[src/rtl/uart_rx_deframer.sv]
// UART receive framing stage: checks start/parity/stop bits on the sampler's
// voted bit stream and hands the assembled byte out through a one-entry holding register.
module uart_rx_deframer #(
    parameter int DATA_WIDTH = 8,
    parameter int PARITY_EN  = 1,
    parameter int PARITY_ODD = 0,
    parameter int STOP_BITS  = 1
) (
    input  logic                  clk,
    input  logic                  rst,
    input  logic                  bit_in,
    input  logic                  bit_valid,
    output logic                  sampler_stop,
    output logic [DATA_WIDTH-1:0] data_out,
    output logic                  data_valid,
    input  logic                  data_ready,
    output logic                  parity_err,
    output logic                  frame_err,
    output logic                  overrun_err,
    output logic                  busy
);

    localparam int CNT_W = $clog2(DATA_WIDTH + 1);

    typedef enum logic [2:0] {
        IDLE,
        DATA,
        PARITY,
        STOP,
        RELEASE
    } state_t;

    state_t                state;
    state_t                state_next;
    logic [DATA_WIDTH-1:0] shift_reg;
    logic [CNT_W-1:0]      bit_cnt;
    logic                  stop_cnt;
    logic                  par_bad;
    logic                  frame_bad;
    logic                  start_frame;
    logic                  commit;
    logic                  last_data;
    logic                  last_stop;

    always_ff @(posedge clk or negedge rst) begin
        if (!rst) begin
            state <= IDLE;
        end else begin
            state <= state_next;
        end
    end

    always_comb begin
        state_next  = state;
        start_frame = 1'b0;
        commit      = 1'b0;
        last_data   = (bit_cnt == CNT_W'(DATA_WIDTH - 1));
        last_stop   = (STOP_BITS == 1) || stop_cnt;
        case (state)
            IDLE: begin
                if (bit_valid) begin
                    if (!bit_in) begin
                        state_next  = DATA;
                        start_frame = 1'b1;
                    end else begin
                        state_next = RELEASE;
                    end
                end
            end
            DATA: begin
                if (bit_valid && last_data) begin
                    state_next = (PARITY_EN != 0) ? PARITY : STOP;
                end
            end
            PARITY: begin
                if (bit_valid) begin
                    state_next = STOP;
                end
            end
            STOP: begin
                if (bit_valid && last_stop) begin
                    state_next = RELEASE;
                    commit     = 1'b1;
                end
            end
            RELEASE: state_next = IDLE;
            default: state_next = IDLE;
        endcase
    end

    // Frame assembly; error bits of the frame in flight are kept apart from the held flags.
    always_ff @(posedge clk or negedge rst) begin
        if (!rst) begin
            shift_reg <= '0;
            bit_cnt   <= '0;
            stop_cnt  <= 1'b0;
            par_bad   <= 1'b0;
            frame_bad <= 1'b0;
        end else begin
            if (start_frame) begin
                shift_reg <= '0;
                bit_cnt   <= '0;
                stop_cnt  <= 1'b0;
                par_bad   <= 1'b0;
                frame_bad <= 1'b0;
            end
            if (state == DATA && bit_valid) begin
                shift_reg <= {bit_in, shift_reg[DATA_WIDTH-1:1]};
                bit_cnt   <= bit_cnt + 1'b1;
            end
            if (state == PARITY && bit_valid) begin
                par_bad <= (^shift_reg) ^ bit_in ^ PARITY_ODD[0];
            end
            if (state == STOP && bit_valid) begin
                stop_cnt <= 1'b1;
                if (!bit_in) begin
                    frame_bad <= 1'b1;
                end
            end
        end
    end

    // Holding register: a commit always wins over an accept on the same edge.
    always_ff @(posedge clk or negedge rst) begin
        if (!rst) begin
            data_out     <= '0;
            data_valid   <= 1'b0;
            parity_err   <= 1'b0;
            frame_err    <= 1'b0;
            overrun_err  <= 1'b0;
            sampler_stop <= 1'b0;
            busy         <= 1'b0;
        end else begin
            sampler_stop <= (state_next == RELEASE);
            busy         <= (state_next != IDLE);
            if (commit) begin
                data_out    <= shift_reg;
                parity_err  <= par_bad;
                frame_err   <= frame_bad | ~bit_in;
                data_valid  <= 1'b1;
                overrun_err <= data_valid & ~data_ready;
            end else if (data_valid && data_ready) begin
                data_valid <= 1'b0;
            end
        end
    end

endmodule
[config.mk]
export PLATFORM = ihp-sg13g2
export DESIGN_NAME = uart_rx_deframer
export DESIGN_NICKNAME = d
export VERILOG_FILES = /design/src/rtl/uart_rx_deframer.sv
export SDC_FILE = /design/constraint.sdc
export NUM_CORES = 1
export LEC_CHECK = 0
export BUFFER_PORTS_ARGS = -buffer_cell sg13g2_buf_4
export CORE_MARGIN = 30
export CORE_UTILIZATION = 50
export CTS_CLUSTER_DIAMETER = 150
export CTS_CLUSTER_SIZE = 7
export DETAILED_ROUTE_END_ITERATION = 6
export MAX_ROUTING_LAYER = Metal4
export PLACE_DENSITY = 0.78
export SYNTH_ARGS = -nofsm -noshare
export SYNTH_HDL_FRONTEND = slang
export SYNTH_SLANG_ARGS = --single-unit
[constraint.sdc]
create_clock -name clk -period 1 [get_ports clk]
set_clock_uncertainty 0.15 [all_clocks]
set_input_delay 0.15 -clock clk [delete_from_list [all_inputs] [get_ports clk]]
set_output_delay 0.15 -clock clk [all_outputs]
set_load 0.02 [all_outputs]
==> results.cfg, run 1 <==
[sta]
min_period_over_period = 1.03
setup_slack_ns = -0.0309
rsz0062_at_grt = yes
whs_ns = 0.0436
fmax_mhz = 970
drv_fanout = 0
drv_slew = 0
setup_violations = 20
period_needed_ns = 1.03
slew_headroom = 0.937
finalHoldViolations = 0
tightest_slew_ns = 0.157

[floorplan]
nWellTaps = 0
core_area_mm2 = 0.00474
num_rows = 18
die_y_um = 130
die_x_um = 130
floorplan.initialDensity = 0.516
ioPinCount = 19
die_area_mm2 = 0.0169

[setup_path]
reg2reg_from = sampler_stop$_DFF_PN0_
r2r_end = shift_reg[0]$_DFFE_PN0P_
startpoint_type = flip-flop
crit_start = sampler_stop$_DFF_PN0_
r2r_setup_slack_ns = -0.03
reg2regPathDepth = 6
cp_data_required_time_ns = 0.95
cp-endpoint = shift_reg[0]$_DFFE_PN0P_
critPathArrivalTime_ns = 0.98
critPathKind = reg2reg
crit_fanout = 6
worstSetupEndpointType = flip-flop

[place]
gp_congestion = 0.609
dpl.cell_count = 163
dp_hpwl_mm = 3.17
port-buffer-count = 18
placed_cell_area_mm2 = 0.00287
pre_cts_ws_ns = -0.135

[grt]
grt_pass1_wl_mm = 6.68
globalRoute.totalOverflow = 0
grt_max_degree = 9
grt_pass1_vias = 1047
antenna_found_initial = 0
grt_usage = 0.0502

[finish]
final_cell_area_mm2 = 0.00315
area_growth_syn_to_layout_pct = 28.7
final_cell_count_no_fill = 181
final_util = 0.664
n_antenna_cell = 0
finalNetCount = 186
drive_gt1_frac = 0.276

[cts]
path_clk_slew_ns = 0.04
htree_levels = 3
cts_sinks = 30
clock-root-buffer = buf_4
numCtsBuffers = 9
cts_buffer_depth = 2
cts_tree = built
clk_latency_ns = 0.22

[synthesis]
yosys-top-cells-count = dfrbpq_1 (30), inv_1 (12), a22oi_1 (11)
synth_comb_area_leader = simple AND/OR/NAND/NOR gates
ys_seq_elements = 30
synth_area_leader_cell = dfrbpq_1
ys_seq_area_frac = 0.601
yosys.area.top_type_share = 0.601
synth-xor-area-share = 0.0535
synth_most_common_cell = dfrbpq_1
synth_cells = 121
synth_mux_area_frac = 0.0743
avgSynthCellArea_um2 = 20.2
synth.net_count = 126
synth_compound_area_frac = 0.105
yosysUniqueCellTypes = 26
ys.flop_type = dfrbpq_1
synthSimpleGateAreaFrac = 0.111
syn_area_mm2 = 0.00244
synth.top_cells.by_area = dfrbpq_1 (60%), mux2_1 (7.4%), xnor2_1 (5.3%), a22oi_1 (4.9%), o21ai_1 (3.7%)
synth_warnings = 1

[routing]
post_drt_wl_per_cell_um = 23.7
post_drt_via_cell_ratio = 5.69
dr.pass1.iters = 4
first_iter_violations = 84
final_antenna_net_count = 0
totalWireLength_mm = 4.29
drc = 0
via_count = 1030

[pwr]
power.leakage_nw = 121
irDropWorstVdd_v = 0.0162
p_per_area_mw_per_mm2 = 1150

[worst_hold_path]
hp-class = in2reg

[job]
maxCapViolations = 0

[status]
violations = negative setup slack
outcome = complete, but fails checks
==> layout make-up <==
class	instances	area, µm²
Timing Repair Buffer	54	613
Fill cell	235	1590
Clock buffer	9	131
Clock inverter	2	10.9
Multi-Input combinational cell	74	847
Sequential cell	30	1480
Inverter	12	65.3
==> stage by stage <==
| stage | TNS [ns] | total power, mW |
|---|---|---|
| floorplan | -0.225 | 2.64 |
| global placement | -1.32 | 2.91 |
| detailed placement | -2.03 | 2.95 |
| CTS | -0.115 | 3.61 |
| global route | -1.36 | 3.79 |
| finish | -0.342 | 3.62 |
==> where the power goes <==
group	internal, mW	switching (mW)	total [mW]
clock	0.334	0.281	0.615
sequential	2.00	0.145	2.14
combinational	0.445	0.415	0.859
total	2.77	0.841	3.62
==> placed cells by master (no fill, tap or decap), types with 8 or more instances in the layout <==
cell type  netlist  routed
buf_4            2      27
o21ai_1         10      10
mux2_1          10      10
buf_2            1       8
a22oi_1         11      11
buf_1            1      22
dfrbpq_1        30      25
inv_1           12      14
xnor2_1          9       9
==> metal layers <==
layer   global-route usage  wire length (µm)
Metal2              0.0923              2300
Metal3              0.0564              1850
Metal4                   0               133
Metal5                   -                 0
==> kinds of logic after synthesis <==
family | count (synthesis)
mux | 10
compound gates | 25
buf+inv | 17
xor+xnor | 9
flops | 30
simple gates | 30
==> worst min path at each step <==
stage	start	end	slack, ns	cells past startpoint
after global routing	bit_in	frame_bad$_DFF_PN0_	0.04	4
after global placement	par_bad$_DFFE_PN0P_	par_bad$_DFFE_PN0P_	0.13	2
after detailed placement	par_bad$_DFFE_PN0P_	par_bad$_DFFE_PN0P_	0.14	2
after CTS	bit_in	frame_bad$_DFF_PN0_	0.006	3
final	bit_in	frame_bad$_DFF_PN0_	0.04	4
after floorplan	rst	bit_cnt[0]$_DFFE_PN0P_	0.1	0
==> timing repair <==
item,4_1_cts,5_1_grt
setup buffers,5,1
setup endpoints to repair,17,27
hold buffers,1,2
pin swaps,5,8
hold endpoints to repair,2,2
resized for setup,6,9
==> worst max-delay path, stage by stage, from the launching register on <==
cell and delay [ns]:
dfrbpq_2 0.19, nor2b_2 0.07, nor2b_2 0.14, o21ai_1 0.10, buf_2 0.13, a22oi_1 0.10
inv_1 0.04
No activity file was read; power rests on OpenSTA's default activity.
==> run 2: changes to the inputs <==
Settings changed: CELL_PAD_IN_SITES_DETAIL_PLACEMENT set to 1, CELL_PAD_IN_SITES_GLOBAL_PLACEMENT set to 1, CORE_ASPECT_RATIO set to 1.5, CORE_UTILIZATION 50 to 41, PLACE_DENSITY 0.78 to 0.77.
==> run 2 against run 1 <==
  * The flow still finishes with violations (negative setup slack)
  * Critical path depth stayed put
  * Maximum frequency is 1.6% lower
  * First-iteration DRC count is 24% lower
  * Combinational power is 8.0% higher
  * Clock-buffer cell count is 5 higher
  * Utilization is 10 points lower
  * Worst hold slack worse by 0.033 ns
  * Critical endpoint is now shift_reg[5]$_DFFE_PN0P_
  * Largest cell class unchanged
==> results.cfg, run 2 (same netlist as run 1, synthesis figures left out) <==
[status]
outcome = complete, but fails checks
violations = negative setup slack

[place]
port-buffer-count = 18
dp_hpwl_mm = 3.57
placed_cell_area_mm2 = 0.00291
gp_congestion = 0.632

[finish]
seq_area_mm2 = 0.00148
drive_gt1_frac = 0.263
finalNetCount = 186
layout_commonest_cell = buf_1
multi_input_area_um2 = 855
n_antenna_cell = 0
final_cell_mix = buf_1 (29), buf_4 (27), dfrbpq_1 (26), inv_1 (14), a22oi_1 (11)
area_growth_syn_to_layout_pct = 29.7
fillers = 376
final_cell_area_mm2 = 0.00317

[job]
maxCapViolations = 0

[routing]
post_drt_via_cell_ratio = 5.56
first_iter_violations = 64
via_count = 1035
post_drt_wl_per_cell_um = 24.5
final_antenna_net_count = 0
totalWireLength_mm = 4.57
dr.pass1.iters = 4
drc = 0

[pwr]
seq_power_share = 0.569
irDropWorstVdd_v = 0.0106
p_sw_frac = 0.235
total_power_mw = 3.72
comb_power_share = 0.249
p_per_area_mw_per_mm2 = 1170
power.leakage_nw = 157
power_frac_clock = 0.182
internal_power_mw = 2.85
p_sw_uw = 874

[cts]
clk_latency_ns = 0.22
numCtsBuffers = 9
clock-root-buffer = buf_4
cts_buffer_depth = 2
cts_tree = built
htree_levels = 3
cts_sinks = 30
path_clk_slew_ns = 0.04

[floorplan]
core_area_mm2 = 0.00566
nWellTaps = 0
floorplan.initialDensity = 0.432
die_x_um = 123
ioPinCount = 19
num_rows = 24
die_y_um = 155
die_area_mm2 = 0.0190

[setup_path]
worstSetupEndpointType = flip-flop
path_common_cell = nor2b_2
cp_data_required_time_ns = 0.95
crit_fanout = 7
critPathBufInv = 2
startpoint_type = flip-flop
critPathKind = reg2reg
critPathSlowestCell = dfrbpq_2
slowest_delay_ns = 0.19
critPathTopFamily = simple AND/OR/NAND/NOR gates
path_cells = nor2b_2, nor2b_2, o21ai_1, buf_2, a22oi_1, inv_1
critPathArrivalTime_ns = 1.00

[sta]
slew_headroom = 0.910
period_needed_ns = 1.05
min_period_over_period = 1.05
finalHoldViolations = 0
tightest_slew_ns = 0.225
whs_ns = 0.0105
setup_slack_ns = -0.0475
fmax_mhz = 955
rsz0062_at_grt = yes
drv_fanout = 0
setup_violations = 16
drv_slew = 0

[grt]
globalRoute.totalOverflow = 0
grt_pass1_vias = 1103
grt_max_degree = 9
antenna_found_initial = 0
grt_usage = 0.0484
grt_pass1_wl_mm = 7.24

[worst_hold_path]
hp-class = in2reg
[run 2: path summary, 6_finish.rpt]
path	from	end	slack, ns	depth (start not counted)
worst max-delay path	sampler_stop$_DFF_PN0_	shift_reg[5]$_DFFE_PN0P_	-0.05	6
worst min-delay path	bit_in	frame_bad$_DFF_PN0_	0.01	3
worst max register to register	sampler_stop$_DFF_PN0_	shift_reg[5]$_DFFE_PN0P_	-0.05	6
worst min register to register	par_bad$_DFFE_PN0P_	par_bad$_DFFE_PN0P_	0.15	2
max in group asynchronous	rst	bit_cnt[3]$_DFFE_PN0P_	0.05	3
min in group asynchronous	rst	state[1]$_DFF_PN0_	0.36	2
[run 2: tightest hold or removal path: stages]
cell and delay, ns:
buf_4 0.08, o21ai_1 0.06, nand2_1 0.03
[run 2: power groups by stage]
stage / combinational, mW / clock (mW) / sequential [mW]
final: 0.928 / 0.679 / 2.12
after global routing: 1.02 / 0.750 / 2.14
after CTS: 0.932 / 0.698 / 2.12
after detailed placement: 0.877 / 0 / 2.13
after global placement: 0.843 / 0 / 2.11
after floorplan: 0.478 / 0 / 2.16
[run 2: repair_timing]
item	CTS	global route
endpoints found under the hold margin	2	0
pin swaps	6	12
gates resized for setup	9	2
setup endpoints to repair	21	25
hold buffers	1	0
setup buffers	3	2
[run 2: final cells by class]
cell class                      instances  share of cell area
Sequential cell                        30               0.466
Timing Repair Buffer                   54               0.188
Inverter                               12              0.0206
Clock inverter                          2             0.00343
Clock buffer                           14              0.0527
Multi-Input combinational cell         74               0.270
[run 2: layer usage]
metal | vias up | share of wire | track usage | routed length (µm)
Metal1 | 557 | - | - | -
Metal2 | 459 | 0.59 | 0.0938 | 2700
Metal3 | 19 | 0.39 | 0.0507 | 1770
Metal4 | 0 | 0.021 | 0 | 96
Metal5 | - | 0 | - | 0
[run 2: metrics by stage]
step / TNS (ns) / setup slack [ns] / utilization / std cells
after floorplan: -0.225 / -0.0291 / - / 121
after global routing: -1.30 / -0.108 / 0.560 / 186
after CTS: -0.158 / -0.0476 / 0.557 / 185
after detailed placement: -1.89 / -0.120 / 0.514 / 166
after global placement: -1.39 / -0.0815 / 0.514 / 166
final: -0.265 / -0.0475 / 0.560 / 186
==> run 3: changes to the inputs <==
Settings changed: SETUP_SLACK_MARGIN set to 0.5.
==> run 3 against run 2 <==
  * The run ends with negative hold slack, negative setup slack unresolved
  * Clock-buffer cell count unchanged
  * Largest cell class unchanged
  * Clock power up 2%
  * Worst hold slack got worse by 0.018 ns
  * Sequential power increased by 2%
==> results.cfg, run 3 (same netlist as run 1, synthesis figures left out) <==
[setup_path]
critPathBufInv = 2
reg2reg_from = sampler_stop$_DFF_PN0_
startpoint_type = flip-flop
r2r_end = bit_cnt[3]$_DFFE_PN0P_
crit_fanout = 4
critPathSlowestCell = dfrbpq_2
path_common_cell = nor2b_2
slowest_delay_ns = 0.19
critPathTopFamily = simple AND/OR/NAND/NOR gates
critPathKind = reg2reg
cp_data_required_time_ns = 0.95
reg2regPathDepth = 6
r2r_setup_slack_ns = -0.1
critPathArrivalTime_ns = 1.05
path_cells = nor2b_2, nor2b_2, o21ai_1, buf_1, a22oi_1, inv_1
worstSetupEndpointType = flip-flop

[place]
gp_congestion = 0.615
port-buffer-count = 18
dp_hpwl_mm = 3.54

[routing]
dr.pass1.iters = 4
first_iter_violations = 50
wl_metal3_mm = 1.88
drc = 0
post_drt_wl_per_cell_um = 26.3
dr_wl_metal4_um = 126
via_count = 1119
wl_metal2_mm = 3.35
final_antenna_net_count = 0
post_drt_via_cell_ratio = 5.49
totalWireLength_mm = 5.36

[floorplan]
core_area_mm2 = 0.00566
num_rows = 24
nWellTaps = 0
ioPinCount = 19
floorplan.initialDensity = 0.432
die_y_um = 155
die_x_um = 123
die_area_mm2 = 0.0190

[finish]
area_growth_syn_to_layout_pct = 44.7
final_cell_mix = buf_1 (43), dfrbpq_2 (23), buf_8 (19), buf_4 (17), inv_1 (14)
finalNetCount = 204
n_antenna_cell = 0
drive_gt1_frac = 0.377
fillers = 363
layout_commonest_cell = buf_1

[grt]
grt_pass1_vias = 1188
grt.busiest_layer = Metal2
antenna_found_initial = 0
use_metal3 = 0.0522
grt_max_degree = 9
grt_pass1_wl_mm = 7.96
grt_use_metal2 = 0.104
grt_use_metal4 = 0.00364
grt_usage = 0.0531
globalRoute.totalOverflow = 0

[cts]
cts_tree = built
htree_levels = 3
path_clk_slew_ns = 0.04
clk_latency_ns = 0.22
cts_sinks = 30
cts_buffer_depth = 2
clock-root-buffer = buf_4
numCtsBuffers = 9

[sta]
tightest_slew_ns = 0.187
drv_fanout = 0
period_needed_ns = 1.10
whs_ns = -0.00776
drv_slew = 0
rsz0062_at_grt = yes
fin_setup_tns_ns = -0.626
slew_headroom = 0.926
min_period_over_period = 1.10
finalHoldViolations = 2
setup_violations = 15
setup_slack_ns = -0.100
fmax_mhz = 909

[pwr]
p_per_area_mw_per_mm2 = 1110
irDropWorstVdd_v = 0.00641
total_power_mw = 3.91
power.leakage_nw = 140

[status]
outcome = complete, but fails checks
violations = negative hold slack, negative setup slack

[worst_hold_path]
hp-class = in2async

[job]
maxCapViolations = 0
## run 3: cell types whose count changed in the layout (fill, tap and decap cells not counted), moves of 10 or more
| cell | before | now |
|---|---|---|
| buf_8 | 3 | 19 |
| buf_1 | 29 | 43 |
| dfrbpq_2 | 4 | 23 |
| dfrbpq_1 | 26 | 7 |
| buf_4 | 27 | 17 |
## run 3: per-layer routing
layer   up-vias  share of wire
Metal1      594              -
Metal2      509           0.63
Metal3       16           0.35
Metal4        0          0.024
Metal5        -              0
## run 3: timing repair
item                                    in CTS  in global routing
pin swaps                                   14                  5
setup buffers                               17                  9
gates resized for setup                     22                  9
endpoints found under the setup margin      58                 45
hold endpoints to repair                     2                  2
cloned                                       0                  0
## run 3: layout make-up
type	instances	area [µm²]	area share
Clock buffer	14	167	0.0472
Clock inverter	2	10.9	0.00308
Inverter	12	65.3	0.0185
Multi-Input combinational cell	74	878	0.248
Sequential cell	30	1510	0.427
Timing Repair Buffer	72	904	0.256
## run 3: worst max-delay path by stage
stage                            from                        to  slack [ns]  cells past startpoint
2_1_floorplan  sampler_stop$_DFF_PN0_   data_out[5]$_DFFE_PN0P_       -0.03                      5
3_3_place_gp                bit_valid    bit_cnt[2]$_DFFE_PN0P_       -0.09                      7
3_5_place_dp                bit_valid    bit_cnt[2]$_DFFE_PN0P_       -0.10                      7
4_1_cts        sampler_stop$_DFF_PN0_  shift_reg[6]$_DFFE_PN0P_       -0.01                      6
5_1_grt        sampler_stop$_DFF_PN0_    bit_cnt[3]$_DFFE_PN0P_       -0.14                      6
6_report       sampler_stop$_DFF_PN0_    bit_cnt[3]$_DFFE_PN0P_        -0.1                      6
## run 3: metrics by stage
| stage | utilization | cells | area [µm²] | setup slack (ns) | hold slack (ns) |
|---|---|---|---|---|---|
| detailed placement | 0.522 | 162 | 2960 | -0.101 | 0.140 |
| floorplan | - | 121 | 2570 | -0.0274 | 0.0970 |
| global route | 0.625 | 204 | 3540 | -0.140 | -0.0233 |
| CTS | 0.605 | 195 | 3420 | -0.0139 | -0.0177 |
| finish | 0.625 | 204 | 3540 | -0.100 | -0.00776 |
| global placement | 0.522 | 162 | 2960 | -0.0872 | 0.134 |
## run 3: where the power goes
part	internal (mW)	switching, mW
Combinational	0.568	0.489
Clock	0.391	0.304
Sequential	2.02	0.144
Total	2.98	0.937
